File: src/rtl/datapath_pkg.sv
// Shared definitions for param_datapath: ALU opcodes, flag bit positions,
// BCD converter state encoding and the display digit-count check.
package datapath_pkg;

    typedef enum logic [3:0] {
        ALU_ADD  = 4'd0,
        ALU_SUB  = 4'd1,
        ALU_AND  = 4'd2,
        ALU_OR   = 4'd3,
        ALU_XOR  = 4'd4,
        ALU_NOT  = 4'd5,
        ALU_SHL  = 4'd6,
        ALU_SHR  = 4'd7,
        ALU_PASS = 4'd8,
        ALU_INC  = 4'd9,
        ALU_DEC  = 4'd10
    } alu_op_e;

    localparam int FLAG_Z = 0;
    localparam int FLAG_C = 1;
    localparam int FLAG_V = 2;
    localparam int FLAG_N = 3;

    typedef enum logic {
        BCD_IDLE  = 1'b0,
        BCD_SHIFT = 1'b1
    } bcd_state_e;

    // True when 'digits' decimal digits can show every unsigned data_w-bit value.
    function automatic bit bcd_digits_ok(input int data_w, input int digits);
        longint unsigned p10;
        p10 = 1;
        for (int i = 0; i < digits; i++) begin
            p10 = p10 * 10;
        end
        return p10 > ((longint'(1) << data_w) - 1);
    endfunction

endpackage

File: src/rtl/bcd_converter.sv
// Sequential double-dabble binary-to-BCD converter: one shift per cycle,
// result published after DATA_W shifts; a new start aborts any conversion.
module bcd_converter
    import datapath_pkg::*;
#(
    parameter int DATA_W     = 8,
    parameter int BCD_DIGITS = 3
) (
    input  logic                    clock,
    input  logic                    reset,
    input  logic                    start,
    input  logic [DATA_W-1:0]       value,
    output logic                    busy,
    output logic                    valid,
    output logic [4*BCD_DIGITS-1:0] digits
);

    localparam int BCD_W = 4 * BCD_DIGITS;
    localparam int CNT_W = (DATA_W > 1) ? $clog2(DATA_W) : 1;

    bcd_state_e        state_q;
    logic [DATA_W-1:0] sr_q;
    logic [BCD_W-1:0]  acc_q;
    logic [BCD_W-1:0]  acc_adj;
    logic [BCD_W-1:0]  acc_d;
    logic [CNT_W-1:0]  cnt_q;
    logic [BCD_W-1:0]  digits_q;
    logic              busy_q;
    logic              valid_q;

    always_comb begin
        acc_adj = acc_q;
        for (int i = 0; i < BCD_DIGITS; i++) begin
            if (acc_q[4*i +: 4] >= 4'd5) begin
                acc_adj[4*i +: 4] = acc_q[4*i +: 4] + 4'd3;
            end
        end
        acc_d = {acc_adj[BCD_W-2:0], sr_q[DATA_W-1]};
    end

    always_ff @(posedge clock) begin
        if (reset) begin
            state_q  <= BCD_IDLE;
            sr_q     <= '0;
            acc_q    <= '0;
            cnt_q    <= '0;
            digits_q <= '0;
            busy_q   <= 1'b0;
            valid_q  <= 1'b1;
        end else if (start) begin
            state_q <= BCD_SHIFT;
            sr_q    <= value;
            acc_q   <= '0;
            cnt_q   <= '0;
            busy_q  <= 1'b1;
            valid_q <= 1'b0;
        end else begin
            case (state_q)
                BCD_SHIFT: begin
                    acc_q <= acc_d;
                    sr_q  <= sr_q << 1;
                    cnt_q <= cnt_q + 1'b1;
                    // The final shift's accumulator goes straight to the display.
                    if (cnt_q == CNT_W'(DATA_W - 1)) begin
                        digits_q <= acc_d;
                        state_q  <= BCD_IDLE;
                        busy_q   <= 1'b0;
                        valid_q  <= 1'b1;
                    end
                end
                default: begin
                    state_q <= BCD_IDLE;
                end
            endcase
        end
    end

    assign busy   = busy_q;
    assign valid  = valid_q;
    assign digits = digits_q;

endmodule

File: src/rtl/param_datapath.sv
// Parametrised datapath: register file, inline ALU with flags, PC, MAR, IR and
// BCD display path. Define DATAPATH_BCD_EN to build the BCD converter.
module param_datapath
    import datapath_pkg::*;
#(
    parameter int DATA_W     = 8,
    parameter int REG_COUNT  = 4,
    parameter int ADDR_W     = 8,
    parameter int BCD_DIGITS = 3
) (
    input  logic                         clock,
    input  logic                         reset,
    input  logic [$clog2(REG_COUNT)-1:0] reg_sel,
    input  logic                         reg_write,
    input  logic                         reg_read,
    input  logic [3:0]                   alu_op,
    input  logic                         alu_latch,
    input  logic                         alu_grab,
    input  logic [DATA_W-1:0]            data_bus_in,
    output logic [DATA_W-1:0]            data_bus_out,
    input  logic                         pc_inc,
    input  logic                         pc_load,
    output logic [ADDR_W-1:0]            pc_count,
    input  logic                         mar_write,
    input  logic                         ir_write,
    output logic [ADDR_W-1:0]            mar_value,
    output logic [DATA_W-1:0]            ir_value,
    output logic [3:0]                   flags,
    output logic                         bcd_busy,
    output logic                         bcd_valid,
    output logic [4*BCD_DIGITS-1:0]      bcd_digits
);

    localparam int MSB = DATA_W - 1;

    if (!bcd_digits_ok(DATA_W, BCD_DIGITS)) begin : g_bad_digits
        $error("BCD_DIGITS too small to display every DATA_W-bit value");
    end
    if (ADDR_W > DATA_W) begin : g_bad_addr
        $error("ADDR_W must not exceed DATA_W");
    end

    logic [DATA_W-1:0] regs_q [REG_COUNT];
    logic [DATA_W-1:0] result_q;
    logic [3:0]        flags_q;
    logic [ADDR_W-1:0] pc_q;
    logic [ADDR_W-1:0] pc_d;
    logic [ADDR_W-1:0] mar_q;
    logic [DATA_W-1:0] ir_q;

    logic [DATA_W-1:0] op_a;
    logic [DATA_W-1:0] op_b;
    logic [DATA_W:0]   wide;
    logic [DATA_W-1:0] alu_res;
    logic              alu_c;
    logic              alu_v;
    logic [3:0]        flags_d;

    assign op_a = regs_q[reg_sel];
    assign op_b = data_bus_in;

    always_comb begin
        wide    = '0;
        alu_res = '0;
        alu_c   = 1'b0;
        alu_v   = 1'b0;
        case (alu_op)
            ALU_ADD: begin
                wide    = {1'b0, op_a} + {1'b0, op_b};
                alu_res = wide[MSB:0];
                alu_c   = wide[DATA_W];
                alu_v   = (op_a[MSB] == op_b[MSB]) && (alu_res[MSB] != op_a[MSB]);
            end
            ALU_SUB: begin
                // The extra top bit of the widened difference is the borrow (A < B).
                wide    = {1'b0, op_a} - {1'b0, op_b};
                alu_res = wide[MSB:0];
                alu_c   = wide[DATA_W];
                alu_v   = (op_a[MSB] != op_b[MSB]) && (alu_res[MSB] != op_a[MSB]);
            end
            ALU_AND:  alu_res = op_a & op_b;
            ALU_OR:   alu_res = op_a | op_b;
            ALU_XOR:  alu_res = op_a ^ op_b;
            ALU_NOT:  alu_res = ~op_a;
            ALU_SHL: begin
                alu_res = op_a << 1;
                alu_c   = op_a[MSB];
            end
            ALU_SHR: begin
                alu_res = op_a >> 1;
                alu_c   = op_a[0];
            end
            ALU_PASS: alu_res = op_b;
            ALU_INC: begin
                wide    = {1'b0, op_a} + (DATA_W+1)'(1);
                alu_res = wide[MSB:0];
                alu_c   = wide[DATA_W];
                alu_v   = !op_a[MSB] && alu_res[MSB];
            end
            ALU_DEC: begin
                wide    = {1'b0, op_a} - (DATA_W+1)'(1);
                alu_res = wide[MSB:0];
                alu_c   = wide[DATA_W];
                alu_v   = op_a[MSB] && !alu_res[MSB];
            end
            default: alu_res = '0;
        endcase
    end

    always_comb begin
        flags_d         = '0;
        flags_d[FLAG_Z] = (alu_res == '0);
        flags_d[FLAG_C] = alu_c;
        flags_d[FLAG_V] = alu_v;
        flags_d[FLAG_N] = alu_res[MSB];
    end

    always_comb begin
        pc_d = pc_q;
        if (pc_load) begin
            pc_d = data_bus_in[ADDR_W-1:0];
        end else if (pc_inc) begin
            pc_d = pc_q + 1'b1;
        end
    end

    always_ff @(posedge clock) begin
        if (reset) begin
            for (int i = 0; i < REG_COUNT; i++) begin
                regs_q[i] <= '0;
            end
            result_q <= '0;
            flags_q  <= '0;
            pc_q     <= '0;
            mar_q    <= '0;
            ir_q     <= '0;
        end else begin
            if (reg_write) regs_q[reg_sel] <= data_bus_in;
            if (alu_latch) begin
                result_q <= alu_res;
                flags_q  <= flags_d;
            end
            pc_q <= pc_d;
            if (mar_write) mar_q <= data_bus_in[ADDR_W-1:0];
            if (ir_write)  ir_q  <= data_bus_in;
        end
    end

    always_comb begin
        data_bus_out = '0;
        if (alu_grab) begin
            data_bus_out = result_q;
        end else if (reg_read) begin
            data_bus_out = regs_q[reg_sel];
        end
    end

    assign pc_count  = pc_q;
    assign mar_value = mar_q;
    assign ir_value  = ir_q;
    assign flags     = flags_q;

`ifdef DATAPATH_BCD_EN
    bcd_converter #(
        .DATA_W     (DATA_W),
        .BCD_DIGITS (BCD_DIGITS)
    ) u_bcd (
        .clock  (clock),
        .reset  (reset),
        .start  (alu_latch),
        .value  (alu_res),
        .busy   (bcd_busy),
        .valid  (bcd_valid),
        .digits (bcd_digits)
    );
`else
    assign bcd_busy   = 1'b0;
    assign bcd_valid  = 1'b0;
    assign bcd_digits = '0;
`endif

endmodule

File: config.mk
export PLATFORM = asap7
export DESIGN_NAME = param_datapath
export DESIGN_NICKNAME = d
export VERILOG_FILES = /design/src/rtl/datapath_pkg.sv /design/src/rtl/bcd_converter.sv /design/src/rtl/param_datapath.sv
export SDC_FILE = /design/constraint.sdc
export NUM_CORES = 1
export LEC_CHECK = 0
export BUFFER_PORTS_ARGS = -buffer_cell BUFx2_ASAP7_75t_R
export CORE_MARGIN = 2
export CORE_UTILIZATION = 35
export CORNER = WC
export DETAILED_ROUTE_END_ITERATION = 6
export GPL_ROUTABILITY_DRIVEN = 0
export PLACE_DENSITY = 0.53
export SYNTH_ARGS = -nofsm -noshare
export SYNTH_HDL_FRONTEND = slang
export SYNTH_SLANG_ARGS = --single-unit
File: constraint.sdc
# times in ps, capacitances in fF
create_clock -name clock -period 2020 [get_ports clock]
set_clock_uncertainty 15 [all_clocks]
set_input_delay 202 -clock clock [delete_from_list [all_inputs] [get_ports clock]]
set_output_delay 202 -clock clock [all_outputs]
set_load 2 [all_outputs]
==> results of run 1 <==
## critical path, delay by kind of cell
| family | cells | cell delay [ps] |
|---|---|---|
| buffers and inverters | 4 | 249 |
| AOI/OAI and AO/OA | 6 | 323 |
| and+or+nand+nor | 4 | 191 |
| adders and majority gates | 1 | 106 |
## stage by stage
| step | instance area, µm² | hold slack, ps | power, µW |
|---|---|---|---|
| 6_report | 82.10 | 83.24 | 88.31 |
| 5_1_grt | 82.10 | 86.74 | 91.14 |
| 4_1_cts | 82.10 | 83.28 | 88.68 |
| 3_5_place_dp | 79.85 | 82.21 | 63.72 |
| 3_3_place_gp | 79.85 | 83.42 | 63.69 |
| 2_1_floorplan | 78.94 | 80.55 | 60.82 |
## cell type report
cell class,count,area [µm²]
multi-input combinational,426,48.10
inverter,91,4.010
tap,108,3.149
fill,1107,135.2
sequential,67,19.54
tie,14,0.6124
timing repair buffer,61,4.447
clock inverter,5,0.6853
clock buffer,11,1.560
## state kept, by name, indices dropped and copies added, names as in the netlist
name / flops
mar_value: 8
result_q: 8
ir_value: 8
pc_count: 8
regs_q: 32
flags: 3
## routing by layer
metal  GRT usage  part of all wire  vias up
M6             0                 0        0
M3        0.1310              0.49      380
M4       0.01824             0.090       62
M5       0.01951             0.033        0
M2        0.1457              0.39     3266
M1             -                 -     2268
M7             0                 0        -
## power breakdown
part / total (µW) / switching (µW) / internal (µW)
sequential: 33.9 / 0.869 / 32.8
clock: 25.7 / 12.8 / 12.9
combinational: 28.7 / 14.6 / 13.3
## cell families (layout without fill, tap and decap cells)
group	count (synthesis)	after routing
xor gates and xnor gates	29	29
DFF	67	67
other	1	14
adders and majority gates	9	9
buffers and inverters	172	168
AOI/OAI and AO/OA	202	202
and+or+nand+nor	186	186
## worst min path at each step
stage / startpoint / endpoint / slack [ps]
floorplan: regs_q[2][1] / regs_q[2][1] / 81
global placement: regs_q[2][6] / regs_q[2][6] / 83
detailed placement: regs_q[2][7] / regs_q[2][7] / 82
CTS: regs_q[2][6] / regs_q[2][6] / 83
global route: regs_q[2][6] / regs_q[2][6] / 87
finish: regs_q[2][6] / regs_q[2][6] / 83
## cells in the mapped netlist, types with 3 or more instances
cell type   n
INVx1      89
BUFx2      74
DFFHQNx1   67
OA211x2    47
NAND2x1    44
AND2x2     43
AO21x1     36
OR3x1      31
AO22x1     28
OA21x2     28
XNOR2x2    28
AND3x1     19
NOR2x1     18
OAI21x1    13
AO32x1      9
AO221x1     8
AOI211x1    8
OR2x2       7
MAJx2       6
OR4x1       6
OA31x2      5
AOI221x1    4
AND4x1      3
AND5x1      3
AO211x2     3
AO222x2     3
BUFx12f     3
FAx1        3
OR2x4       3
==> qor.txt, run 1 <==
XOR/XNOR Fraction of Synth Area - 0.05935
synth top area cells - DFFHQNx1 25%, OA211x2 7.0%, BUFx2 6.9%
root buffer cell - BUFx4
die height - 18.96 µm
Worst-path clk slew - 40 ps
status - finished, final reports clean
R2R Path End - flags[0]
DRT Pass-1 Iters - 4
core area - 217.3 µm²
final setup vio count - 0
max cap viols - 0
Cell Area, Synth - 78.37 µm²
Seq/Total Area, Yosys - 0.2493
gr usage total - 0.06490
CP Launch Point - reg_sel[1]
Worst EP required - 2095 ps
Site Rows - 54
ANT cells - 0
postcts setup bufs - 0
Async S/R FF share, synth - 0
CTS buffer count - 9
Arrival @ worst endpoint - 1077 ps
layout cell share with drive strength beyond 1 - 0.3911
post-synthesis simple-gate area fraction - 0.2180
worst slew pin tran - 239.9 ps
Worst path slowest cell - FAx1
Layout Nets - 697
die area - 359.6 µm²
Slew Limit Fails - 0
H-tree Lvls - 3
DR vias/cell - 7.632
M3 wire len - 979 µm
hold path depth - 2
power density over cell area - 1076 nW/µm²
CP Capture Type - register
most common cell after layout, fill and taps aside - INVx1
Synth Register Bits - 67
Wirelength per Cell - 2.553 µm
Hold Crit Class - reg2reg
CTS sink count - 67
final worst path period share - 0.4961
die width - 18.96 µm
most frequent cells in the layout - 89 x INVx1, 67 x DFFHQNx1, 61 x BUFx2, 47 x OA211x2, 44 x NAND2x1
combinational family with the most area after synthesis - compound AO/OA/AOI/OAI gates
most used cell, CP - INVx1
area fraction in compound gates after synthesis - 0.3185
R2R depth - 12
grt total ovfl - 0
setup slack, reg-to-reg - 1162 ps
Post-Syn Area per Cell - 0.1177 µm²
final WL - 1999 µm
Max-Slew Margin vs Limit - 0.2502
worst skew pair latency - 96 ps
Area growth, synth to finish - 4.762%
Slowest Stage Delay on Critical Path - 106 ps
M4 routed WL - 179 µm
final design utilization - 0.3778
vias - 5976
Worst Setup EP - flags[0]
worst setup margin - 1018 ps
Worst VDD drop - 0.3757 mV
Synth top area share - 0.2493
post-route ant nets - 0
f_max - 997.8 MHz
crit path time final - 1002 ps
dpl ws - 925.8 ps
initial DRC count - 152
Synth cell types - 50
post-synthesis cell count - 666
IO Pins - 74
DP HPWL - 1536 µm
crit start category - primary input
largest net degree at the start of global routing - 36
Ys Warns - 1
RSZ-0062 raised after global routing - false
IO Port Bufs - 59
Starting Density - 0.3606
Adder-Cell Fraction of Synth Area - 0.01786
CTS Buffer Depth - 2
final hold vios - 0
M2 Wirelength - 774 µm
Post-route DRC - 0
worst setup path class - in2reg
global-route wire length before repair - 2969 µm
fin cells - 783
CP Cell Sequence - BUFx2, INVx1, OA211x2, NOR2x1, INVx1, FAx1, INVx1, AND2x2, AO221x1, AO31x2, OA21x2, OR5x2, AND3x1, OA211x2, AO32x1
Placed Instances - 767
CTS tree - done
vias in the first global route - 5217
worst r2r src - regs_q[1][1]
final setup TNS - 0 ps
cts repair resizes - 0
post-cts hold buffer count - 0
Worst Path Max Fanout - 18
Synth Flop Type - DFFHQNx1
Leak - 0.9239 µW
largest area contributor in the netlist - DFFHQNx1
(Power assumes the default switching activity.)
==> run 2, diff against run 1 <==
ABC_AREA = 1   (was default)
PLACE_DENSITY = 0.55   (was 0.53)
clock period = 810 ps   (was 2020 ps; I/O delays follow)
==> run 2 against run 1 <==
Effect of this change:
- sequential power up 150%
- synthesized area up 9.6%
- clock power rose to 2.6 times the previous value
- via count up 2.5%
- register-to-register slack worse by 1000 ps
- final area up 11%
- synthesized cell count up 15%
- die area up 7.5%
- worst hold slack worse by 71 ps
- highest routed layer unchanged
==> qor.txt, run 2 <==
status - finished, final reports clean
Post-Syn Area per Cell - 0.1117 µm² (-5.1%)
vias - 6125 (+2.5%)
most frequent cells in the layout - 129 x INVx1, 105 x NAND2x1, 75 x BUFx2, 71 x NOR2x1, 67 x DFFHQNx1
Async S/R FF share, synth - 0 (unchanged)
worst slew pin tran - 173.4 ps (-66.50 ps)
layout cell share with drive strength beyond 1 - 0.2210 (-0.1701)
cts repair resizes - 0 (unchanged)
Internal - 140.6 µW (+140%)
DRT Pass-1 Iters - 4 (unchanged)
crit start category - register
Leak - 0.9917 µW (+7.3%)
die area - 386.6 µm² (+7.5%)
Sw Ratio - 0.3426 (+0.02259)
largest net degree at the start of global routing - 27 (-25%)
worst skew pair latency - 95 ps (about the same)
Synth top cells by count - 129 x INVx1, 105 x NAND2x1, 71 x NOR2x1
Wirelength per Cell - 2.214 µm (-13%)
Worst EP required - 884 ps (-1210 ps)
max cap viols - 0 (unchanged)
CTS Buffer Depth - 2 (unchanged)
Sw Pwr - 73.79 µW (+160%)
fin cells - 915 (+17%)
dpl ws - 18.01 ps (-907.8 ps)
postcts setup bufs - 0 (unchanged)
CTS tree - done
Hold Crit Class - in2reg
Arrival @ worst endpoint - 765 ps (-312 ps)
H-tree Lvls - 3 (unchanged)
Largest Register - regs_q
Worst-path clk slew - 38 ps (-2 ps)
IO Pins - 74 (unchanged)
IO Port Bufs - 59 (unchanged)
final worst path period share - 0.8528
final setup vio count - 0 (unchanged)
CP Cell Sequence - NOR2x2, OAI21x1, NAND2x2, FAx1, FAx1, AND3x1, AO21x1, AOI21x1, NAND3x1, NOR2x1, NAND2x1, NOR2x1, NAND2x1, NOR2x1, NAND3x1, AOI21x1
Worst Path Max Fanout - 4 (-14)
final setup TNS - 0 ps (unchanged)
Area growth, synth to finish - 6.588%
core area - 240.2 µm² (+11%)
initial DRC count - 91 (-40%)
Max-Slew Margin vs Limit - 0.4580 (+0.2078)
Worst VDD drop - 0.9745 mV (+160%)
Seq/Total Area, Yosys - 0.2275 (-0.02176)
Final Total Pwr - 215.4 µW (+140%)
CTS buffer count - 9 (unchanged)
post-synthesis cell count - 769 (+15%)
grt total ovfl - 0 (unchanged)
max reg flops - 32 (unchanged)
gr usage total - 0.06304 (-0.001857)
R2R Path End - flags[0]
Slowest Stage Delay on Critical Path - 112 ps (+6 ps)
R2R depth - 16 (+4)
post-cts hold buffer count - 0 (unchanged)
CTS sink count - 67 (unchanged)
CP Capture Type - register
worst setup path class - reg2reg
f_max - 1448 MHz
Ys Warns - 1 (unchanged)
ANT cells - 0 (unchanged)
Starting Density - 0.3575 (-0.003148)
Placed Instances - 899 (+17%)
post-route ant nets - 0 (unchanged)
DR vias/cell - 6.694 (-12%)
Seq pwr share - 0.390 (+0.006)
Slew Limit Fails - 0 (unchanged)
Synth cell types - 37 (-26%)
power density over cell area - 2353 nW/µm² (+120%)
root buffer cell - BUFx4
most common cell after layout, fill and taps aside - INVx1
most used cell, CP - NOR2x1
Synth top area share - 0.2275 (-0.02176)
Worst path slowest cell - DFFHQNx1
synth top area cells - DFFHQNx1 23%, NAND2x1 11%, NOR2x1 7.2%
Cell Area, Synth - 85.86 µm² (+9.6%)
Post-route DRC - 0 (unchanged)
RSZ-0062 raised after global routing - false
largest area contributor in the netlist - DFFHQNx1
final WL - 2026 µm (+1.4%)
crit path time final - 690.8 ps
worst r2r src - regs_q[3][1]
vias in the first global route - 5694 (+9.1%)
Logic pwr share - 0.297 (-0.028)
DP HPWL - 1651 µm (+7.4%)
count leader, synth - INVx1
Site Rows - 57 (+5.6%)
Synth Register Bits - 67 (unchanged)
Worst Setup EP - flags[0]
CP Launch Point - regs_q[3][1]
Layout Nets - 823 (+18%)
setup slack, reg-to-reg - 119 ps (-1043 ps)
die width - 19.66 µm (+3.7%)
die height - 19.66 µm (+3.7%)
global-route wire length before repair - 3080 µm (+3.7%)
Clock Power Share - 0.312 (+0.020)
worst setup margin - 119.2 ps (-898.6 ps)
final hold vios - 0 (unchanged)
Synth Flop Type - DFFHQNx1
-- run 2: changes by cell type after synthesis, sizes merged, moves of 11 or more --
cell	change
OA211	-26
OR3	-18
NAND2	+67
AND3	-11
AOI21	+48
NAND3	+37
XNOR2	-28
AND2	-29
OAI21	+37
NOR2	+58
INV	+41
-- run 2: worst max-delay path, delay by kind of cell (launching register included) --
family / cells / cell delay (ps)
and+or+nand+nor: 10 / 288
adders and majority gates: 2 / 153
AOI/OAI and AO/OA: 4 / 114
DFF: 1 / 112
-- run 2: worst min-delay path by stage --
stage | from | to | slack (ps) | cells after the start
finish | alu_latch | result_q[2] | 12 | 2
detailed placement | regs_q[3][5] | regs_q[3][5] | 63 | 1
floorplan | regs_q[3][5] | regs_q[3][5] | 59 | 1
global route | alu_latch | result_q[6] | 8 | 2
global placement | regs_q[3][5] | regs_q[3][5] | 62 | 1
CTS | alu_latch | result_q[6] | 10 | 2
-- run 2: cell families (layout without fill, tap and decap cells) --
| group | after synthesis | count (layout) | synth area share |
|---|---|---|---|
| AO/OA/AOI/OAI | 210 | 210 | 0.2810 |
| other | 1 | 14 | 0.0005094 |
| flip-flops | 67 | 67 | 0.2275 |
| AND/OR/NAND/NOR | 279 | 279 | 0.3383 |
| adder cells (fa/ha/maj) | 6 | 6 | 0.01172 |
| buffers and inverters | 204 | 223 | 0.1372 |
| XOR/XNOR | 2 | 2 | 0.003736 |
-- run 2: power groups by stage --
stage / registers (µW) / clock network (µW) / logic (µW)
after floorplan: 86.8 / 0 / 56.3
after global placement: 87.1 / 0 / 64.3
after detailed placement: 87.1 / 0 / 64.3
after CTS: 84.1 / 68.3 / 64.4
after global routing: 84.2 / 71.1 / 67.7
final: 84.1 / 67.2 / 64.0
-- run 2: area by class of cell --
cell class                      count  area, µm²
Fill cell                        1308      148.7
Multi-Input combinational cell    497      54.50
Sequential cell                    67      19.54
Inverter                          132      5.905
Timing Repair Buffer               75      5.511
Tap cell                          114      3.324
Clock buffer                       13      1.837
Tie cell                           14     0.6124
Clock inverter                      3     0.2916
-- run 2: routing by layer --
metal | GRT usage | vias up | routed length [µm]
M7 | 0 | - | 0
M6 | 0 | 0 | 0
M5 | 0.01184 | 0 | 43
M4 | 0.02596 | 40 | 174
M3 | 0.1237 | 244 | 962
M2 | 0.1447 | 3346 | 846
M1 | - | 2495 | -
-- run 2: through the flow --
| step | util | area, µm² | hold slack, ps |
|---|---|---|---|
| 6_report | 0.3810 | 91.52 | 11.93 |
| 5_1_grt | 0.3810 | 91.52 | 7.597 |
| 4_1_cts | 0.3810 | 91.52 | 9.708 |
| 3_5_place_dp | 0.3722 | 89.39 | 62.92 |
| 3_3_place_gp | 0.3722 | 89.39 | 62.03 |
| 2_1_floorplan | - | 86.43 | 59.08 |
==> run 3, diff against run 2 <==
PLACE_DENSITY = 0.53   (was 0.55)
clock period = 660 ps   (was 810 ps; I/O delays follow)
==> run 3 against run 2 <==
Effect of this change:
- routed wire length is 7.0% higher
- clock power up 17%
- worst hold slack got worse by 1.8 ps
- sequential power rose by 22%
- sequential cell count did not move
- register-to-register slack got worse by 110 ps
- critical path depth down 5
- global-route usage rose by 0.52 points
- die area did not move
- critical endpoint is now data_bus_out[7]
- via count increased by 6.6%
==> qor.txt, run 3 (synthesis results as in run 2) <==
Logic pwr share - 0.321 (+0.024)
H-tree Lvls - 3 (unchanged)
crit path time final - 653.5 ps
postcts setup bufs - 0 (unchanged)
CP Launch Point - reg_sel[0]
Worst VDD drop - 1.028 mV (+5.5%)
Site Rows - 57 (unchanged)
Seq pwr share - 0.384 (-0.006)
DR vias/cell - 6.670 (-0.36%)
power density over cell area - 2761 nW/µm² (+17%)
CTS buffer count - 9 (unchanged)
Area growth, synth to finish - 12.92%
max cap viols - 0 (unchanged)
DP HPWL - 1785 µm (+8.1%)
most frequent cells in the layout - 128 x INVx1, 128 x BUFx2, 104 x NAND2x1, 69 x NOR2x1, 67 x DFFHQNx1
Worst Path Max Fanout - 18 (+14)
fin cells - 979 (+7.0%)
Max-Slew Margin vs Limit - 0.5429 (+0.08492)
status - finished, final reports clean
Wirelength per Cell - 2.213 µm (about the same)
CTS sink count - 67 (unchanged)
final setup TNS - 0 ps (unchanged)
Worst Setup EP - data_bus_out[7]
Slew Limit Fails - 0 (unchanged)
RSZ-0062 raised after global routing - true
Placed Instances - 962 (+7.0%)
final worst path period share - 0.9901
Internal - 169.4 µW (+21%)
Worst EP required - 579 ps (-305 ps)
Sw Ratio - 0.3630 (+0.02039)
Clock Power Share - 0.294 (-0.018)
design area - 96.96 µm² (+5.9%)
final design utilization - 0.4037 (+0.02264)
CP Capture Type - output pin
die height - 19.66 µm (unchanged)
Arrival @ worst endpoint - 572 ps (-193 ps)
hold path depth - 2 (unchanged)
f_max - 1530 MHz
gr usage total - 0.06821 (+0.005170)
R2R depth - 18 (+2)
global-route wire length before repair - 3320 µm (+7.8%)
final WL - 2167 µm (+7.0%)
root buffer cell - BUFx4
layout cell share with drive strength beyond 1 - 0.2832 (+0.06226)
IO Pins - 74 (unchanged)
Sw Pwr - 97.18 µW (+32%)
Final Total Pwr - 267.7 µW (+24%)
max reg flops - 32 (unchanged)
post-route ant nets - 0 (unchanged)
CTS tree - done
Starting Density - 0.3575 (unchanged)
vias in the first global route - 6130 (+7.7%)
Layout Nets - 887 (+7.8%)
grt total ovfl - 0 (unchanged)
placed cell areas - 94.46 µm² (+5.7%)
CTS Buffer Depth - 2 (unchanged)
ANT cells - 0 (unchanged)
vias - 6530 (+6.6%)
worst slew pin tran - 146.3 ps (-27.18 ps)
R2R Path End - flags[0]
crit start category - primary input
die width - 19.66 µm (unchanged)
worst setup path class - in2out
cts repair resizes - 0 (unchanged)
DRT Pass-1 Iters - 4 (unchanged)
worst r2r src - regs_q[1][0]
Worst-path clk slew - 41 ps (+3 ps)
Post-route DRC - 0 (unchanged)
final setup vio count - 0 (unchanged)
Hold Crit Class - in2reg
core area - 240.2 µm² (unchanged)
worst skew pair latency - 96 ps (about the same)
IO Port Bufs - 59 (unchanged)
Largest Register - regs_q
initial DRC count - 109 (+20%)
die area - 386.6 µm² (unchanged)
Leak - 1.085 µW (+9.4%)
largest net degree at the start of global routing - 27 (unchanged)
final hold vios - 0 (unchanged)
setup slack, reg-to-reg - 9 ps (-110 ps)
## run 3: cell types whose count changed in the layout (fill, tap and decap cells not counted), sizes merged
cell	previous run	this run
CKINVDC	0	2
BUF	88	149
INV	135	136
## run 3: layout make-up
class	count	area, µm²
inverters	132	5.919
tie cells	14	0.6124
clock buffers	10	1.356
repair buffers	139	10.47
multi-input cells	497	54.68
fillers	1300	143.2
well taps	114	3.324
flip-flops and latches	67	19.54
clock inverters	6	1.064
## run 3: through the flow
| stage | setup slack, ps | hold WS (ps) |
|---|---|---|
| final | 6.534 | 10.18 |
| after global routing | -28.41 | 2.351 |
| after CTS | 5.608 | 6.432 |
| after detailed placement | -60.25 | 62.13 |
| after global placement | -55.37 | 61.78 |
| after floorplan | -54.26 | 59.08 |
## run 3: how the worst min path moves through the flow
stage / from / endpoint / slack, ps
after floorplan: regs_q[3][5] / regs_q[3][5] / 59
after global placement: regs_q[3][5] / regs_q[3][5] / 62
after detailed placement: regs_q[3][5] / regs_q[3][5] / 62
after CTS: data_bus_in[4] / regs_q[0][4] / 6
after global routing: data_bus_in[4] / regs_q[1][4] / 2
final: data_bus_in[4] / regs_q[1][4] / 10
## run 3: what timing repair did
item / 4_1_cts / 5_1_grt
hold buffers: 1 / 0
setup endpoints to repair: 1 / 2
hold endpoints to repair: 4 / 0
cloned: 0 / 0
pin swaps: 1 / 0
## run 3: worst max-delay path, cell delays in order
cell,delay (ps)
BUFx2,50
BUFx2,103
NAND2x1,35
BUFx3,52
OAI22x1,43
NOR2x1,36
BUFx3,47
INVx1,25
BUFx2,40
AO22x1,34
BUFx2,32
## run 3: layer usage
layer | up-vias | routed length [µm] | track usage
M5 | 0 | 46 | 0.01545
M1 | 2623 | - | -
M4 | 41 | 163 | 0.02346
M2 | 3584 | 863 | 0.1504
M7 | - | 0 | 0
M6 | 0 | 0 | 0
M3 | 282 | 1093 | 0.1407
## run 3: power groups by stage
stage / sequential [µW] / combinational [µW] / clock [µW]
CTS: 103 / 86.7 / 79.8
global placement: 107 / 86.6 / 0
finish: 103 / 86.1 / 78.7
global route: 103 / 91.0 / 83.3
floorplan: 106 / 69.4 / 0
detailed placement: 107 / 86.4 / 0
